**config.mk**
```make
export PLATFORM = ihp-sg13g2
export DESIGN_NAME = alu_result_writeback
export DESIGN_NICKNAME = d
export VERILOG_FILES = /design/src/rtl/alu_result_writeback.sv
export SDC_FILE = /design/constraint.sdc
export NUM_CORES = 1
export LEC_CHECK = 0
export BUFFER_PORTS_ARGS = -buffer_cell sg13g2_buf_4
export CORE_ASPECT_RATIO = 0.9
export CORE_MARGIN = 20
export CORE_UTILIZATION = 54
export CTS_CLUSTER_DIAMETER = 60
export CTS_CLUSTER_SIZE = 6
export DETAILED_ROUTE_END_ITERATION = 8
export PLACE_DENSITY = 0.8
export REMOVE_ABC_BUFFERS = 1
export SLEW_MARGIN = 20
export SYNTH_ARGS = -nofsm -noshare
export SYNTH_HDL_FRONTEND = slang
export SYNTH_SLANG_ARGS = --single-unit
```
**constraint.sdc**
```tcl
create_clock -name clk -period 1.5 [get_ports clk]
set_input_delay 0.3 -clock clk [delete_from_list [all_inputs] [get_ports clk]]
set_output_delay 0.3 -clock clk [all_outputs]
set_load 0.005 [all_outputs]
```
**src/rtl/alu_result_writeback.sv**
```systemverilog
// ALU result writeback stage: captures a 64-bit ALU result and sequences it onto a
// 32-bit register-file write port (one beat for single-word ops, LO then HI for mul/div).
module alu_result_writeback #(
  parameter int unsigned          ADDR_W  = 5,
  parameter logic [ADDR_W-1:0]    LO_ADDR = 5'd16,
  parameter logic [ADDR_W-1:0]    HI_ADDR = 5'd17,
  parameter int unsigned          CNT_W   = 16
) (
  input  logic              clk,
  input  logic              reset,
  input  logic              in_valid,
  output logic              in_ready,
  input  logic [4:0]        opcode,
  input  logic [63:0]       rz,
  input  logic [ADDR_W-1:0] dest,
  output logic              wb_valid,
  input  logic              wb_ready,
  output logic [ADDR_W-1:0] wb_addr,
  output logic [31:0]       wb_data,
  output logic              illegal_op,
  output logic [CNT_W-1:0]  op_count
);

  localparam logic [4:0] OpAdd  = 5'b00000;
  localparam logic [4:0] OpSub  = 5'b00001;
  localparam logic [4:0] OpMul  = 5'b00010;
  localparam logic [4:0] OpDiv  = 5'b00011;
  localparam logic [4:0] OpAnd  = 5'b00100;
  localparam logic [4:0] OpOr   = 5'b00101;
  localparam logic [4:0] OpShr  = 5'b00110;
  localparam logic [4:0] OpShra = 5'b00111;
  localparam logic [4:0] OpShl  = 5'b01000;
  localparam logic [4:0] OpRor  = 5'b01001;
  localparam logic [4:0] OpRol  = 5'b01011;
  localparam logic [4:0] OpNeg  = 5'b01100;
  localparam logic [4:0] OpNot  = 5'b01101;

  typedef enum logic [1:0] {StIdle, StBeat0, StBeat1} state_e;

  function automatic logic op_known(input logic [4:0] op);
    logic known;
    case (op)
      OpAdd, OpSub, OpMul, OpDiv, OpAnd, OpOr, OpShr, OpShra,
      OpShl, OpRor, OpRol, OpNeg, OpNot: known = 1'b1;
      default:                           known = 1'b0;
    endcase
    return known;
  endfunction

  function automatic logic op_wide(input logic [4:0] op);
    return (op == OpMul) || (op == OpDiv);
  endfunction

  state_e              state_q, state_d;
  logic [63:0]         z_q;
  logic [4:0]          op_q;
  logic [ADDR_W-1:0]   dest_q;
  logic                illegal_q, illegal_d;
  logic [CNT_W-1:0]    count_q, count_d;

  logic last_beat;
  logic accept;
  logic accept_known;
  logic beat_done;
  logic op_done;

  // Final beat of the held op; completing it frees the capture registers this cycle.
  assign last_beat    = ((state_q == StBeat0) && !op_wide(op_q)) || (state_q == StBeat1);
  assign in_ready     = reset && ((state_q == StIdle) || (last_beat && wb_ready));
  assign accept       = in_valid && in_ready;
  assign accept_known = accept && op_known(opcode);
  assign beat_done    = wb_valid && wb_ready;
  assign op_done      = beat_done && last_beat;

  always_comb begin
    wb_valid = 1'b0;
    wb_addr  = '0;
    wb_data  = '0;
    case (state_q)
      StBeat0: begin
        wb_valid = 1'b1;
        if (op_q == OpMul) begin
          wb_addr = LO_ADDR;
          wb_data = z_q[31:0];
        end else if (op_q == OpDiv) begin
          // Quotient lives in the upper half of the divider result.
          wb_addr = LO_ADDR;
          wb_data = z_q[63:32];
        end else begin
          wb_addr = dest_q;
          wb_data = z_q[31:0];
        end
      end
      StBeat1: begin
        wb_valid = 1'b1;
        wb_addr  = HI_ADDR;
        wb_data  = (op_q == OpMul) ? z_q[63:32] : z_q[31:0];
      end
      default: ;
    endcase
  end

  always_comb begin
    state_d   = state_q;
    illegal_d = accept && !op_known(opcode);
    count_d   = op_done ? count_q + CNT_W'(1) : count_q;
    case (state_q)
      StIdle: begin
        if (accept_known) state_d = StBeat0;
      end
      StBeat0: begin
        if (wb_ready) begin
          if (op_wide(op_q))     state_d = StBeat1;
          else if (accept_known) state_d = StBeat0;
          else                   state_d = StIdle;
        end
      end
      StBeat1: begin
        if (wb_ready) state_d = accept_known ? StBeat0 : StIdle;
      end
      default: state_d = StIdle;
    endcase
  end

  always_ff @(posedge clk) begin
    if (!reset) begin
      state_q   <= StIdle;
      z_q       <= '0;
      op_q      <= '0;
      dest_q    <= '0;
      illegal_q <= 1'b0;
      count_q   <= '0;
    end else begin
      state_q   <= state_d;
      illegal_q <= illegal_d;
      count_q   <= count_d;
      if (accept) begin
        z_q    <= rz;
        op_q   <= opcode;
        dest_q <= dest;
      end
    end
  end

  assign illegal_op = illegal_q;
  assign op_count   = count_q;

endmodule

```
After elaboration in Yosys (flattened, before gate mapping)
Memories as Yosys holds them, arrays and structs flattened.
Index checks and enable logic that the tools add are counted.
{"block": "classes", "addsub": 1, "n_eq_ne": 7, "muxes": 16, "n_reduce_logical": 16}
{"cell": "two-way mux 32 bit", "count": 3}
{"cell": "case mux 32 bit (2 select lines)", "count": 1}
{"cell": "adder 16 x 1 -> 16 bit, second input constant", "count": 1}
{"cell": "equality test 5 x 2 -> 1 bit, second input constant", "count": 2}
{"cell": "two-way mux 5 bit", "count": 2}
{"cell": "case mux 5 bit (2 select lines)", "count": 1}
{"cell": "logical AND 1 bit", "count": 8}
{"cell": "two-way mux 2 bit", "count": 4}
{"cell": "!= test 2 bit, second input constant", "count": 3}
{"cell": "case mux 2 bit (3 select lines)", "count": 1}
{"cell": "two-way mux 1 bit", "count": 4}
{"cell": "logical OR 1 bit", "count": 3}
{"cell": "AND reduction 3 bit", "count": 1}
{"cell": "equality test 2 x 1 -> 1 bit, second input constant", "count": 1}
{"cell": "equality test 2 bit, second input constant", "count": 1}
{"cell": "logical NOT 1 bit", "count": 2}
{"cell": "logical NOT 2 bit", "count": 1}
{"cell": "OR reduction 2 bit", "count": 1}
{"block": "word_totals", "elab_cells": 48, "in_bits": 78, "mem_bits_ro": 32, "ff_bits": 93, "memories": 2}
{"name": "(no name shown)", "depth": 16, "word_bits": 1, "read_ports": 1, "rd_clocked_by_memory_dff": 0, "wr": 0, "line_no": "42", "text": "case (op)"}
{"name": "(no name shown)", "depth": 16, "word_bits": 1, "read_ports": 1, "rd_clocked_by_memory_dff": 0, "wr": 0, "line_no": "42"}

Depth between registers and ports, before layout
Gate-level depths: netlist of run 1.
{"block": "depth", "word_depth": 14, "ltp_mapped": 8}

Worst setup path before layout of run 1
OpenSTA, ideal clock, no wires.
{"block": "synth_path", "path_kind": "register -> output", "from": "register state_q[0]", "to": "output port wb_data[10]", "stages_incl_launch_ff": 8, "slack_ps": 351, "t_arrival_ps": 849, "path_buffers": 2, "t_required_ps": 1200, "cell_sequence": "dfrbpq_1 > nor2b_2 > nand2_1 > o21ai_1 > and2_1 > buf_2 > buf_4 > a21o_1"}
{"block": "synth_via", "elab_chain_len": 2, "elab_cells_between_ends": 3, "classes_between": "eq/ne (2); mux (1)"}
{"item": "start, declared", "line_no": "54", "text": "state_e state_q, state_d;"}
{"item": "start signal, assigned", "line_no": "127", "text": "state_q <= StIdle;"}
{"item": "start signal, assigned", "line_no": "134", "text": "state_q <= state_d;"}
{"item": "equality test 2 bit or equality test 2 x 1 -> 1 bit (tied branches)", "line_no": "79", "text": "case (state_q)"}
{"item": "case mux 32 bit (2 select lines) (*)", "line_no": "79"}
{"item": "end, declared", "line_no": "19", "text": "output logic [31:0] wb_data,"}
Mark *: on every way between the ends. The rest lies on a longest branch, timed or not.

Worst setup path in the final report of run 1
{"block": "layout_path", "from": "register op_q[1]", "to": "output port wb_data[2]"}
{"block": "layout_via", "elab_chain_len": 4, "elab_cells_between_ends": 6, "classes_between": "eq/ne (2); mux (4)"}
{"item": "start, declared", "line_no": "56", "text": "logic [4:0] op_q;"}
{"item": "start signal, assigned", "line_no": "139", "text": "op_q <= opcode;"}
{"item": "equality test 5 x 2 -> 1 bit", "line_no": "85", "text": "end else if (op_q == OpDiv) begin"}
{"item": "two-way mux 32 bit", "line_no": "85"}
{"item": "two-way mux 32 bit", "line_no": "82", "text": "if (op_q == OpMul) begin"}
{"item": "case mux 32 bit (2 select lines) (*)", "line_no": "79"}
Marked as above.

==> out/metrics.cfg, run 1 <==
[outcome]
outcome = finished, violations left
violations = max-fanout violations, negative setup slack

[global_route]
grt_start_max_net_pins = 17
grt_pass1_vias = 4428
antenna_found_initial = 0
grt_util_all_layers_pct = 9.344
grt_overflow = 0
grt_pass1_wl_mm = 29.39

[detailed_routing]
ant_nets = 0
wl_mm = 18.77
drtIter0Drc = 160
routedWlPerCell_um = 23.29
drc = 0
via_per_inst = 5.213
vias = 4202
drt_first_pass_iters = 4

[setup_path]
critPathArrivalTime_ns = 1.44
critical_path_class = register to output pin
critPathBufInv = 3
crit_path_max_incr_delay_ns = 0.19
worst_setup_path_start_kind = register
cp.required_ns = 1.20
crit_path_cell_trace = nor2b_2, nand3b_1, a22oi_1, buf_4, buf_8, nor2b_2, a21o_1, buf_8
end_kind = output pin
slowest_stage = dfrbpq_1
path_max_fanout = 8
cpLargestDelayFamily = buffers and inverters

[sta]
clock_skew_ns = 0.003153
rsz0062_at_grt = true
layout_min_cycle_time_ns = 1.741
slew_headroom_pct = 85.81
period_share_pct = 116.1
worst_slack_ns = -0.2410
drv_slew = 0
tns_ns = -6.760
max_freq_mhz = 574.4
hold_viol_final = 0
drv_fanout = 1
finalSetupViolations = 32
hold_ws_ns = 0.1228
worst_slew_pin_slew_ns = 0.3558

[clock_network]
htreeDepth = 4
clockBufferDepth = 2
cts_tree = done
clkLatencyLatePin_ns = 0.33
ctsHoldBuffers = 0
ctsRootBufferMaster = buf_4
clk_pin_slew_ns = 0.04
cts-buffers-inserted = 17
cts_sinks = 93

[finish]
layout-drive-gt1-share_pct = 23.57
multi_input_area_um2 = 3509
n_antenna_cell = 0
final.fill_count = 632
final_nets = 883
final_util_pct = 79.28
area_growth_pct = 39.22
regArea_um2 = 4556

[synthesis]
ys_types = 30
syn-cell-area_um2 = 8555
synth.area.top_cells = dfrbpq_1 53%, nand2_1 14%, o21ai_1 9.7%
synth_warnings = 1
ys.flop_type = dfrbpq_1
synthSimpleGateAreaFrac_pct = 23.18
synth.top_cell.area_share_pct = 53.26
synth_seq_cells = 93
seq_area_frac_synth_pct = 53.26
synthXorXnorAreaFrac_pct = 0.6787
syn_avg_cell_area_um2 = 16.23
postSynthCellCount = 527
synth_compound_area_share_pct = 16.33
yosys.cell_count.top_type = nand2_1
synth_area_leader_cell = dfrbpq_1
synth_comb_area_leader = simple AND/OR/NAND/NOR gates
synthMuxAreaShare_pct = 0.6363
synth_common_cells = 160 x nand2_1, 93 x dfrbpq_1, 91 x o21ai_1, 34 x a21o_1, 33 x nor2b_1

[die]
taps = 0
ios = 134
start_util_pct = 56.94
die_height_um = 159.4
die_area_um2 = 27530
core_region_area_um2 = 15020
row_count = 30
die_x_um = 172.7

[flow_run]
timing.max_cap.violations = 0

[pwr]
powerDensity_nw_per_um2 = 455.5
ir_worst_vdd_uv = 30610
p_leak_nw = 287.0
p_total_mw = 5.425

[placement]
dpl_worst_slack_ns = 0.04089
gp_congestion = 0.5498
hpwlAfterDp_mm = 15.23
io_buffers = 133

[min_path]
hp-class = input pin to register

-- final cells by class --
class | count | share of cell area (%)
Sequential cell | 93 | 38.25
Multi-Input combinational cell | 388 | 29.46
Timing Repair Buffer | 205 | 22.87
Tie cell | 93 | 5.667
Clock buffer | 17 | 3.291
Inverter | 7 | 0.3199
Clock inverter | 3 | 0.1371
-- logic make-up (layout without fill, tap and decap cells) --
kind of cell	after synthesis	count (layout)
buffers and inverters	45	232
and+or+nand+nor	242	242
other	1	93
xor gates and xnor gates	4	4
AOI/OAI and AO/OA	139	139
muxes	3	3
DFF	93	93
-- path summary, 6_finish.rpt --
check / start / endpoint / slack, ns / cells past startpoint
worst min-delay path: rz[0] / z_q[0] / 0.12 / 3
worst max-delay path: op_q[1] / wb_data[2] / -0.24 / 8
worst min register to register: dest_q[2] / dest_q[2] / 0.29 / 2
worst max register to register: op_q[1] / op_count[2] / 0.07 / 7
-- cells in the final DEF (no fill, tap or decap), types with 3 or more instances in the layout --
master	count
buf_8	30
a21o_1	34
inv_1	10
buf_4	138
o21ai_1	91
nand3_1	6
dfrbpq_1	93
nor2_1	9
and2_1	8
nand2_1	160
buf_1	47
tiehi	93
a21oi_1	11
nand2b_1	4
nor2b_2	7
or3_1	8
nor2b_1	29
buf_2	7
mux2_1	3
-- worst min-delay path, cell delays in order --
cell and delay [ns]:
buf_4 0.06, nand2_1 0.03, o21ai_1 0.04
-- per-stage QoR --
step	cells	instance area (um^2)
after floorplan	581	8762
after detailed placement	777	11330
after global routing	806	11910
after CTS	803	11880
after global placement	777	11330
final	806	11910
-- report_power, final --
group          total (mW)  switching (mW)  internal [mW]
combinational       0.440           0.201          0.239
clock                1.41           0.599          0.810
sequential           3.58          0.0520           3.53
-- repair_timing --
item | in CTS | in global routing
pin swaps | 2 | 3
endpoints found under the setup margin | 32 | 35
gates cloned | 0 | 0
resized for setup | 13 | 4
setup buffers | 6 | 4
-- per-layer routing --
layer	vias up	wire length [um]	track usage, %
Metal1	2276	-	-
Metal2	1838	9717	22.45
Metal3	85	8599	15.52
Metal4	3	446	0
Metal5	-	5	0
-- state kept, by name (all words and copies together), names as in the netlist --
name,flops
illegal_op,1
op_count,16
op_q,5
state_q,2
dest_q,5
z_q,64
(Power assumes the default switching activity.)
==> run 2: changes to the inputs <==
- CELL_PAD_IN_SITES_DETAIL_PLACEMENT: default -> 1
- CELL_PAD_IN_SITES_GLOBAL_PLACEMENT: default -> 1
- CORE_UTILIZATION: 54 -> 42
- clock period: 1.5 -> 1.98 ns (I/O delays scaled with it)
==> run 2 against run 1 <==
Flip-flop and latch count is the same; die area grew 21%; power shrank 11%; cell area is essentially flat; clock skew grew 0.0053 ns; the run ends with max-fanout violations unresolved; count of clock-buffer cells in the layout is the same; critical endpoint is now wb_data[3]; sequential share of layout area is essentially flat; routed wire length grew 5.9%; critical path depth shrank 1; cell count shrank 2.1%.
==> out/metrics.cfg, run 2 (synthesis gave the netlist of run 1 again) <==
[setup_path]
reg2reg_to = op_count[11]  ; was op_count[2]
reg2reg_from = op_count[2]  ; was op_q[1]
cpLargestDelayFamily = simple AND/OR/NAND/NOR gates  ; was buffers and inverters
cp.depth = 7  ; was 8
critical_path_class = register to output pin  ; unchanged
critPathArrivalTime_ns = 1.44  ; about the same
ff2ff_setup_slack_ns = 0.56  ; was 0.07 ns
worst_setup_path_start_kind = register  ; unchanged
crit_path_max_incr_delay_ns = 0.22  ; was 0.19 ns
end_kind = output pin  ; unchanged
critPathBufInv = 2  ; was 3
crit_end = wb_data[3]  ; was wb_data[2]
rr_worst_depth = 6  ; was 7
slowest_stage = dfrbpq_1  ; unchanged
crit_path_cell_trace = nor2b_2, nand2_1, o21ai_1, and2_2, buf_2, a21o_1, buf_4  ; was nor2b_2, nand3b_1, a22oi_1, buf_4, buf_8, nor2b_2, a21o_1, buf_8
path_max_fanout = 7  ; was 8
startpoint = state_q[0]  ; was op_q[1]
cp.required_ns = 1.58  ; was 1.20 ns

[clock_network]
clkLatencyLatePin_ns = 0.30  ; was 0.33 ns
ctsRootBufferMaster = buf_8  ; was buf_4
cts-buffers-inserted = 17  ; unchanged
cts_sinks = 93  ; unchanged
htreeDepth = 4  ; unchanged
clk_pin_slew_ns = 0.03  ; was 0.04 ns
cts_tree = done  ; unchanged
clockBufferDepth = 2  ; unchanged
ctsHoldBuffers = 0  ; unchanged

[pwr]
ir_worst_vdd_uv = 14900  ; was 30610 uV
power_frac_seq_pct = 56.4  ; was 65.9%
p_int_mw = 4.046  ; was 4.574 mW
powerDensity_nw_per_um2 = 404.0  ; was 455.5 nW/um^2
power_frac_clock_pct = 37.2  ; was 26.0%
comb_power_share_pct = 6.4  ; was 8.1%
swShare_pct = 15.90  ; was 15.69%
switchingPower_mw = 0.7651  ; was 0.8513 mW
p_leak_nw = 502.8  ; was 287.0 nW
p_total_mw = 4.811  ; was 5.425 mW

[die]
start_util_pct = 43.04  ; was 56.94%
ios = 134  ; unchanged
die_x_um = 190.4  ; was 172.7 um
die_height_um = 175.4  ; was 159.4 um
row_count = 35  ; was 30
taps = 0  ; unchanged
core_region_area_um2 = 19880  ; was 15020 um^2
die_area_um2 = 33400  ; was 27530 um^2

[placement]
dp_cells = 767  ; was 777
dpl_worst_slack_ns = 0.2384  ; was 0.04089 ns
hpwlAfterDp_mm = 15.98  ; was 15.23 mm
io_buffers = 133  ; unchanged
place_area_um2 = 11100  ; was 11330 um^2
gp_congestion = 0.5495  ; was 0.5498

[detailed_routing]
wl_mm = 19.88  ; was 18.77 mm
drt_first_pass_iters = 4  ; unchanged
wl_metal3_mm = 8.913  ; was 8.599 mm
drtIter0Drc = 184  ; was 160
drt-metal2-wl_mm = 10.77  ; was 9.717 mm
vias = 4134  ; was 4202
via_per_inst = 5.240  ; was 5.213
ant_nets = 0  ; unchanged
routedWlPerCell_um = 25.19  ; was 23.29 um
drc = 0  ; unchanged
wl_metal4_um = 189  ; was 446 um

[min_path]
hp-class = input pin to register  ; unchanged
hp-start = rz[56]  ; was rz[0]

[finish]
final_util_pct = 59.91  ; was 79.28%
layout-drive-gt1-share_pct = 21.80  ; was 23.57%
area_growth_pct = 39.19  ; was 39.22%
final.fill_count = 1323  ; was 632
top_register = z_q  ; unchanged
fin_cells = 789  ; was 806
finish.instance_area_um2 = 11910  ; about the same
final_common_cell = nand2_1  ; unchanged
largest_reg_flops = 64  ; unchanged
n_antenna_cell = 0  ; unchanged
final_nets = 866  ; was 883
layout_common_cells = 160 x nand2_1, 133 x buf_4, 93 x dfrbpq_1, 93 x tiehi, 91 x o21ai_1  ; was 160 x nand2_1, 138 x buf_4, 93 x dfrbpq_1, 93 x tiehi, 91 x o21ai_1

[sta]
layout_min_cycle_time_ns = 1.838
hold_viol_final = 0  ; unchanged
period_share_pct = 92.81
clock_skew_ns = 0.008472  ; was 0.003153 ns
rsz0062_at_grt = false  ; was true
drv_fanout = 1  ; unchanged
worst_slew_pin_slew_ns = 0.3785  ; was 0.3558 ns
drv_slew = 0  ; unchanged
tns_ns = 0  ; was -6.760 ns
hold_ws_ns = 0.2525  ; was 0.1228 ns
max_freq_mhz = 544.2
worst_slack_ns = 0.1423  ; was -0.2410 ns
slew_headroom_pct = 84.91  ; was 85.81%
finalSetupViolations = 0  ; was 32

[outcome]
outcome = finished, violations left  ; unchanged
violations = max-fanout violations  ; was max-fanout violations, negative setup slack

[global_route]
grt_pass1_wl_mm = 31.53  ; was 29.39 mm
grt_start_max_net_pins = 17  ; unchanged
grt_util_all_layers_pct = 8.267  ; was 9.344%
antenna_found_initial = 0  ; unchanged
grt_pass1_vias = 4623  ; was 4428
grt_overflow = 0  ; unchanged

[flow_run]
timing.max_cap.violations = 0  ; unchanged

## run 2: metal layers
layer	vias to the layer above	global-route usage, %	part of all wire [%]
Metal4	0	0	0.95
Metal1	2240	-	-
Metal5	-	0	0
Metal2	1860	20.31	54
Metal3	34	13.52	45
## run 2: worst reg2reg max path: cells and delay by family (launching register included)
| family | cells | stage delay (ns) |
|---|---|---|
| flops | 1 | 0.23 |
| simple gates | 3 | 0.70 |
| buf+inv | 1 | 0.17 |
| compound gates | 2 | 0.19 |
## run 2: worst min path at each step
stage / end / slack (ns) / cells past startpoint
2_1_floorplan: z_q[0] / 0.27 / 2
3_3_place_gp: z_q[29] / 0.28 / 2
3_5_place_dp: z_q[3] / 0.29 / 2
4_1_cts: z_q[38] / 0.24 / 3
5_1_grt: z_q[14] / 0.21 / 3
6_report: z_q[56] / 0.25 / 3
## run 2: timing repair
item,4_1_cts,5_1_grt
resized for setup,2,3
setup endpoints to repair,32,17
setup buffers,2,0
pin swaps,1,0
## run 2: area by class of cell
class / count / area, um^2 / share of cell area [%]
timing repair buffer: 188 / 2379 / 19.98
multi-input combinational: 388 / 3495 / 29.35
clock inverter: 3 / 16.33 / 0.1371
sequential: 93 / 4556 / 38.26
clock buffer: 17 / 749.3 / 6.293
tie: 93 / 675.0 / 5.668
inverter: 7 / 38.10 / 0.3200
## run 2: power by group through the flow
stage                     clock (mW)  sequential (mW)  combinational [mW]
final                           1.79             2.71               0.307
after global routing            1.90             2.72               0.342
after CTS                       1.82             2.71               0.305
after detailed placement           0             2.74               0.300
after global placement             0             2.73               0.291
after floorplan                    0             2.72               0.154
==> run 3: changes to the inputs <==
- BUFFER_PORTS_ARGS: -buffer_cell sg13g2_buf_4 -> -buffer_cell sg13g2_buf_2
==> run 3 against run 2 <==
The run still ends with max-fanout violations unresolved; routed wire length is 3.8% lower; worst hold slack better by 0.0082 ns; power is 1.2% lower; highest routed layer unchanged.
==> out/metrics.cfg, run 3 (synthesis gave the netlist of run 1 again) <==
[detailed_routing]
wl_metal3_mm = 8.469  ; was 8.913 mm
ant_nets = 0  ; unchanged
wl_metal4_um = 160  ; was 189 um
drc = 0  ; unchanged
vias = 4050  ; was 4134
drtIter0Drc = 145  ; was 184
routedWlPerCell_um = 24.10  ; was 25.19 um
wl_mm = 19.12  ; was 19.88 mm
drt_first_pass_iters = 4  ; unchanged
via_per_inst = 5.107  ; was 5.240
drt-metal2-wl_mm = 10.49  ; was 10.77 mm

[sta]
drv_slew = 0  ; unchanged
tns_ns = 0  ; unchanged
clock_skew_ns = 0.003200  ; was 0.008472 ns
period_share_pct = 93.84  ; was 92.81%
worst_slack_ns = 0.1220  ; was 0.1423 ns
drv_fanout = 1  ; unchanged
rsz0062_at_grt = false  ; unchanged
finalSetupViolations = 0  ; unchanged
slew_headroom_pct = 85.80  ; was 84.91%
layout_min_cycle_time_ns = 1.858  ; was 1.838 ns
hold_viol_final = 0  ; unchanged
worst_slew_pin_slew_ns = 0.3561  ; was 0.3785 ns
max_freq_mhz = 538.2  ; was 544.2 MHz

[pwr]
ir_worst_vdd_uv = 7552  ; was 14900 uV
swShare_pct = 15.66  ; was 15.90%
p_leak_nw = 520.7  ; was 502.8 nW
comb_power_share_pct = 5.6  ; was 6.4%
p_int_mw = 4.007  ; was 4.046 mW
switchingPower_mw = 0.7443  ; was 0.7651 mW
power_frac_clock_pct = 37.3  ; was 37.2%
powerDensity_nw_per_um2 = 424.0  ; was 404.0 nW/um^2
power_frac_seq_pct = 57.0  ; was 56.4%

[min_path]
hold_depth = 3  ; unchanged
hp-class = input pin to register  ; unchanged
min_to = z_q[50]  ; was z_q[56]
hp-start = rz[50]  ; was rz[56]

[die]
ios = 134  ; unchanged
taps = 0  ; unchanged
die_x_um = 190.4  ; unchanged
die_area_um2 = 33400  ; unchanged
die_height_um = 175.4  ; unchanged
core_region_area_um2 = 19880  ; unchanged
row_count = 35  ; unchanged
start_util_pct = 43.04  ; unchanged

[global_route]
grt_util_all_layers_pct = 7.874  ; was 8.267%
grt_start_max_net_pins = 17  ; unchanged
grt_pass1_vias = 4495  ; was 4623
grt_pass1_wl_mm = 29.82  ; was 31.53 mm
grt_overflow = 0  ; unchanged
antenna_found_initial = 0  ; unchanged

[finish]
final_nets = 870  ; was 866
largest_reg_flops = 64  ; unchanged
fin_cells = 793  ; was 789
final_common_cell = nand2_1  ; unchanged
finish.instance_area_um2 = 11210  ; was 11910 um^2
final.fill_count = 1409  ; was 1323
n_antenna_cell = 0  ; unchanged
top_register = z_q  ; unchanged
layout_common_cells = 160 x nand2_1, 139 x buf_2, 93 x dfrbpq_1, 93 x tiehi, 91 x o21ai_1  ; was 160 x nand2_1, 133 x buf_4, 93 x dfrbpq_1, 93 x tiehi, 91 x o21ai_1
area_growth_pct = 31.01  ; was 39.19%
layout-drive-gt1-share_pct = 21.31  ; was 21.80%

[setup_path]
critical_path_class = register to output pin  ; unchanged
crit_path_max_incr_delay_ns = 0.23  ; was 0.22 ns
crit_path_cell_trace = nor2b_2, nand2_1, o21ai_1, and2_2, buf_1, buf_8, a21o_1, buf_2  ; was nor2b_2, nand2_1, o21ai_1, and2_2, buf_2, a21o_1, buf_4
slowest_stage = dfrbpq_1  ; unchanged
reg2reg_to = op_count[11]  ; unchanged
cp.required_ns = 1.58  ; about the same
rr_worst_depth = 6  ; unchanged
end_kind = output pin  ; unchanged
ff2ff_setup_slack_ns = 0.57  ; was 0.56 ns
cpLargestDelayFamily = simple AND/OR/NAND/NOR gates  ; unchanged
reg2reg_from = op_count[2]  ; unchanged
critPathBufInv = 3  ; was 2
path_max_fanout = 8  ; was 7
worst_setup_path_start_kind = register  ; unchanged
critPathArrivalTime_ns = 1.46  ; was 1.44 ns

[clock_network]
htreeDepth = 4  ; unchanged
cts-buffers-inserted = 17  ; unchanged
cts_tree = done  ; unchanged
clk_pin_slew_ns = 0.03  ; about the same
post-cts-setup-buffers = 0  ; was 2
ctsRootBufferMaster = buf_8  ; unchanged
clockBufferDepth = 2  ; unchanged
clkLatencyLatePin_ns = 0.30  ; about the same
cts_sinks = 93  ; unchanged

[placement]
io_buffers = 133  ; unchanged
place_area_um2 = 10430  ; was 11100 um^2
dpl_worst_slack_ns = 0.3021  ; was 0.2384 ns
hpwlAfterDp_mm = 15.59  ; was 15.98 mm
dp_cells = 773  ; was 767
gp_congestion = 0.5582  ; was 0.5495

[outcome]
outcome = finished, violations left  ; unchanged
violations = max-fanout violations  ; unchanged

[flow_run]
timing.max_cap.violations = 0  ; unchanged

run 3: cell types whose count changed in the layout (fill, tap and decap cells not counted):
cell,before,now
buf_1,44,51
buf_2,9,139
buf_4,133,0
run 3: layer usage:
metal	vias to the layer above	part of all wire (%)	global-route usage [%]
Metal1	2255	-	-
Metal2	1769	55	19.42
Metal3	26	44	12.81
Metal4	0	0.84	0
Metal5	-	0	0
run 3: what timing repair did:
action | 4_1_cts | 5_1_grt
hold endpoints to repair | 0 | 0
setup endpoints to repair | 8 | 21
gates resized for setup | 1 | 4
hold buffers | 0 | 0
run 3: metrics by stage:
stage               utilization (%)  hold slack, ns  total power, mW
CTS                           56.35          0.2421            4.788
floorplan                         -          0.2694            2.874
finish                        56.39          0.2607            4.752
global placement              52.49          0.2805            2.983
detailed placement            52.49          0.2852            2.997
global route                  56.39          0.2423            4.904
run 3: worst max path at each step:
stage / from / to / slack, ns / cells past startpoint
finish: state_q[0] / wb_data[8] / 0.12 / 8
global route: state_q[0] / wb_data[8] / 0.01 / 8
CTS: state_q[0] / wb_data[1] / 0.07 / 7
detailed placement: state_q[0] / wb_data[1] / 0.30 / 7
global placement: op_q[1] / wb_data[30] / 0.35 / 6
floorplan: wb_ready / state_q[0] / -2.09 / 5
run 3: final cells by class:
type	count	area, um^2	area share [%]
repair buffers	192	1678	14.97
clock buffers	17	749.3	6.686
multi-input cells	388	3495	31.18
inverters	7	38.10	0.3400
clock inverters	3	16.33	0.1457
flip-flops and latches	93	4556	40.65
tie cells	93	675.0	6.022
run 3: power by group through the flow:
| stage | Combinational, mW | Clock [mW] | Sequential (mW) |
|---|---|---|---|
| global route | 0.302 | 1.88 | 2.72 |
| floorplan | 0.154 | 0 | 2.72 |
| finish | 0.267 | 1.77 | 2.71 |
| global placement | 0.255 | 0 | 2.73 |
| detailed placement | 0.264 | 0 | 2.73 |
| CTS | 0.265 | 1.81 | 2.71 |
run 3: worst register-to-register path, stage delays in order (launching register included):
cell and delay, ns:
dfrbpq_1 0.22, nand3_1 0.33, nor3_1 0.19, o21ai_1 0.09
buf_1 0.17, or3_1 0.19, a21oi_1 0.10
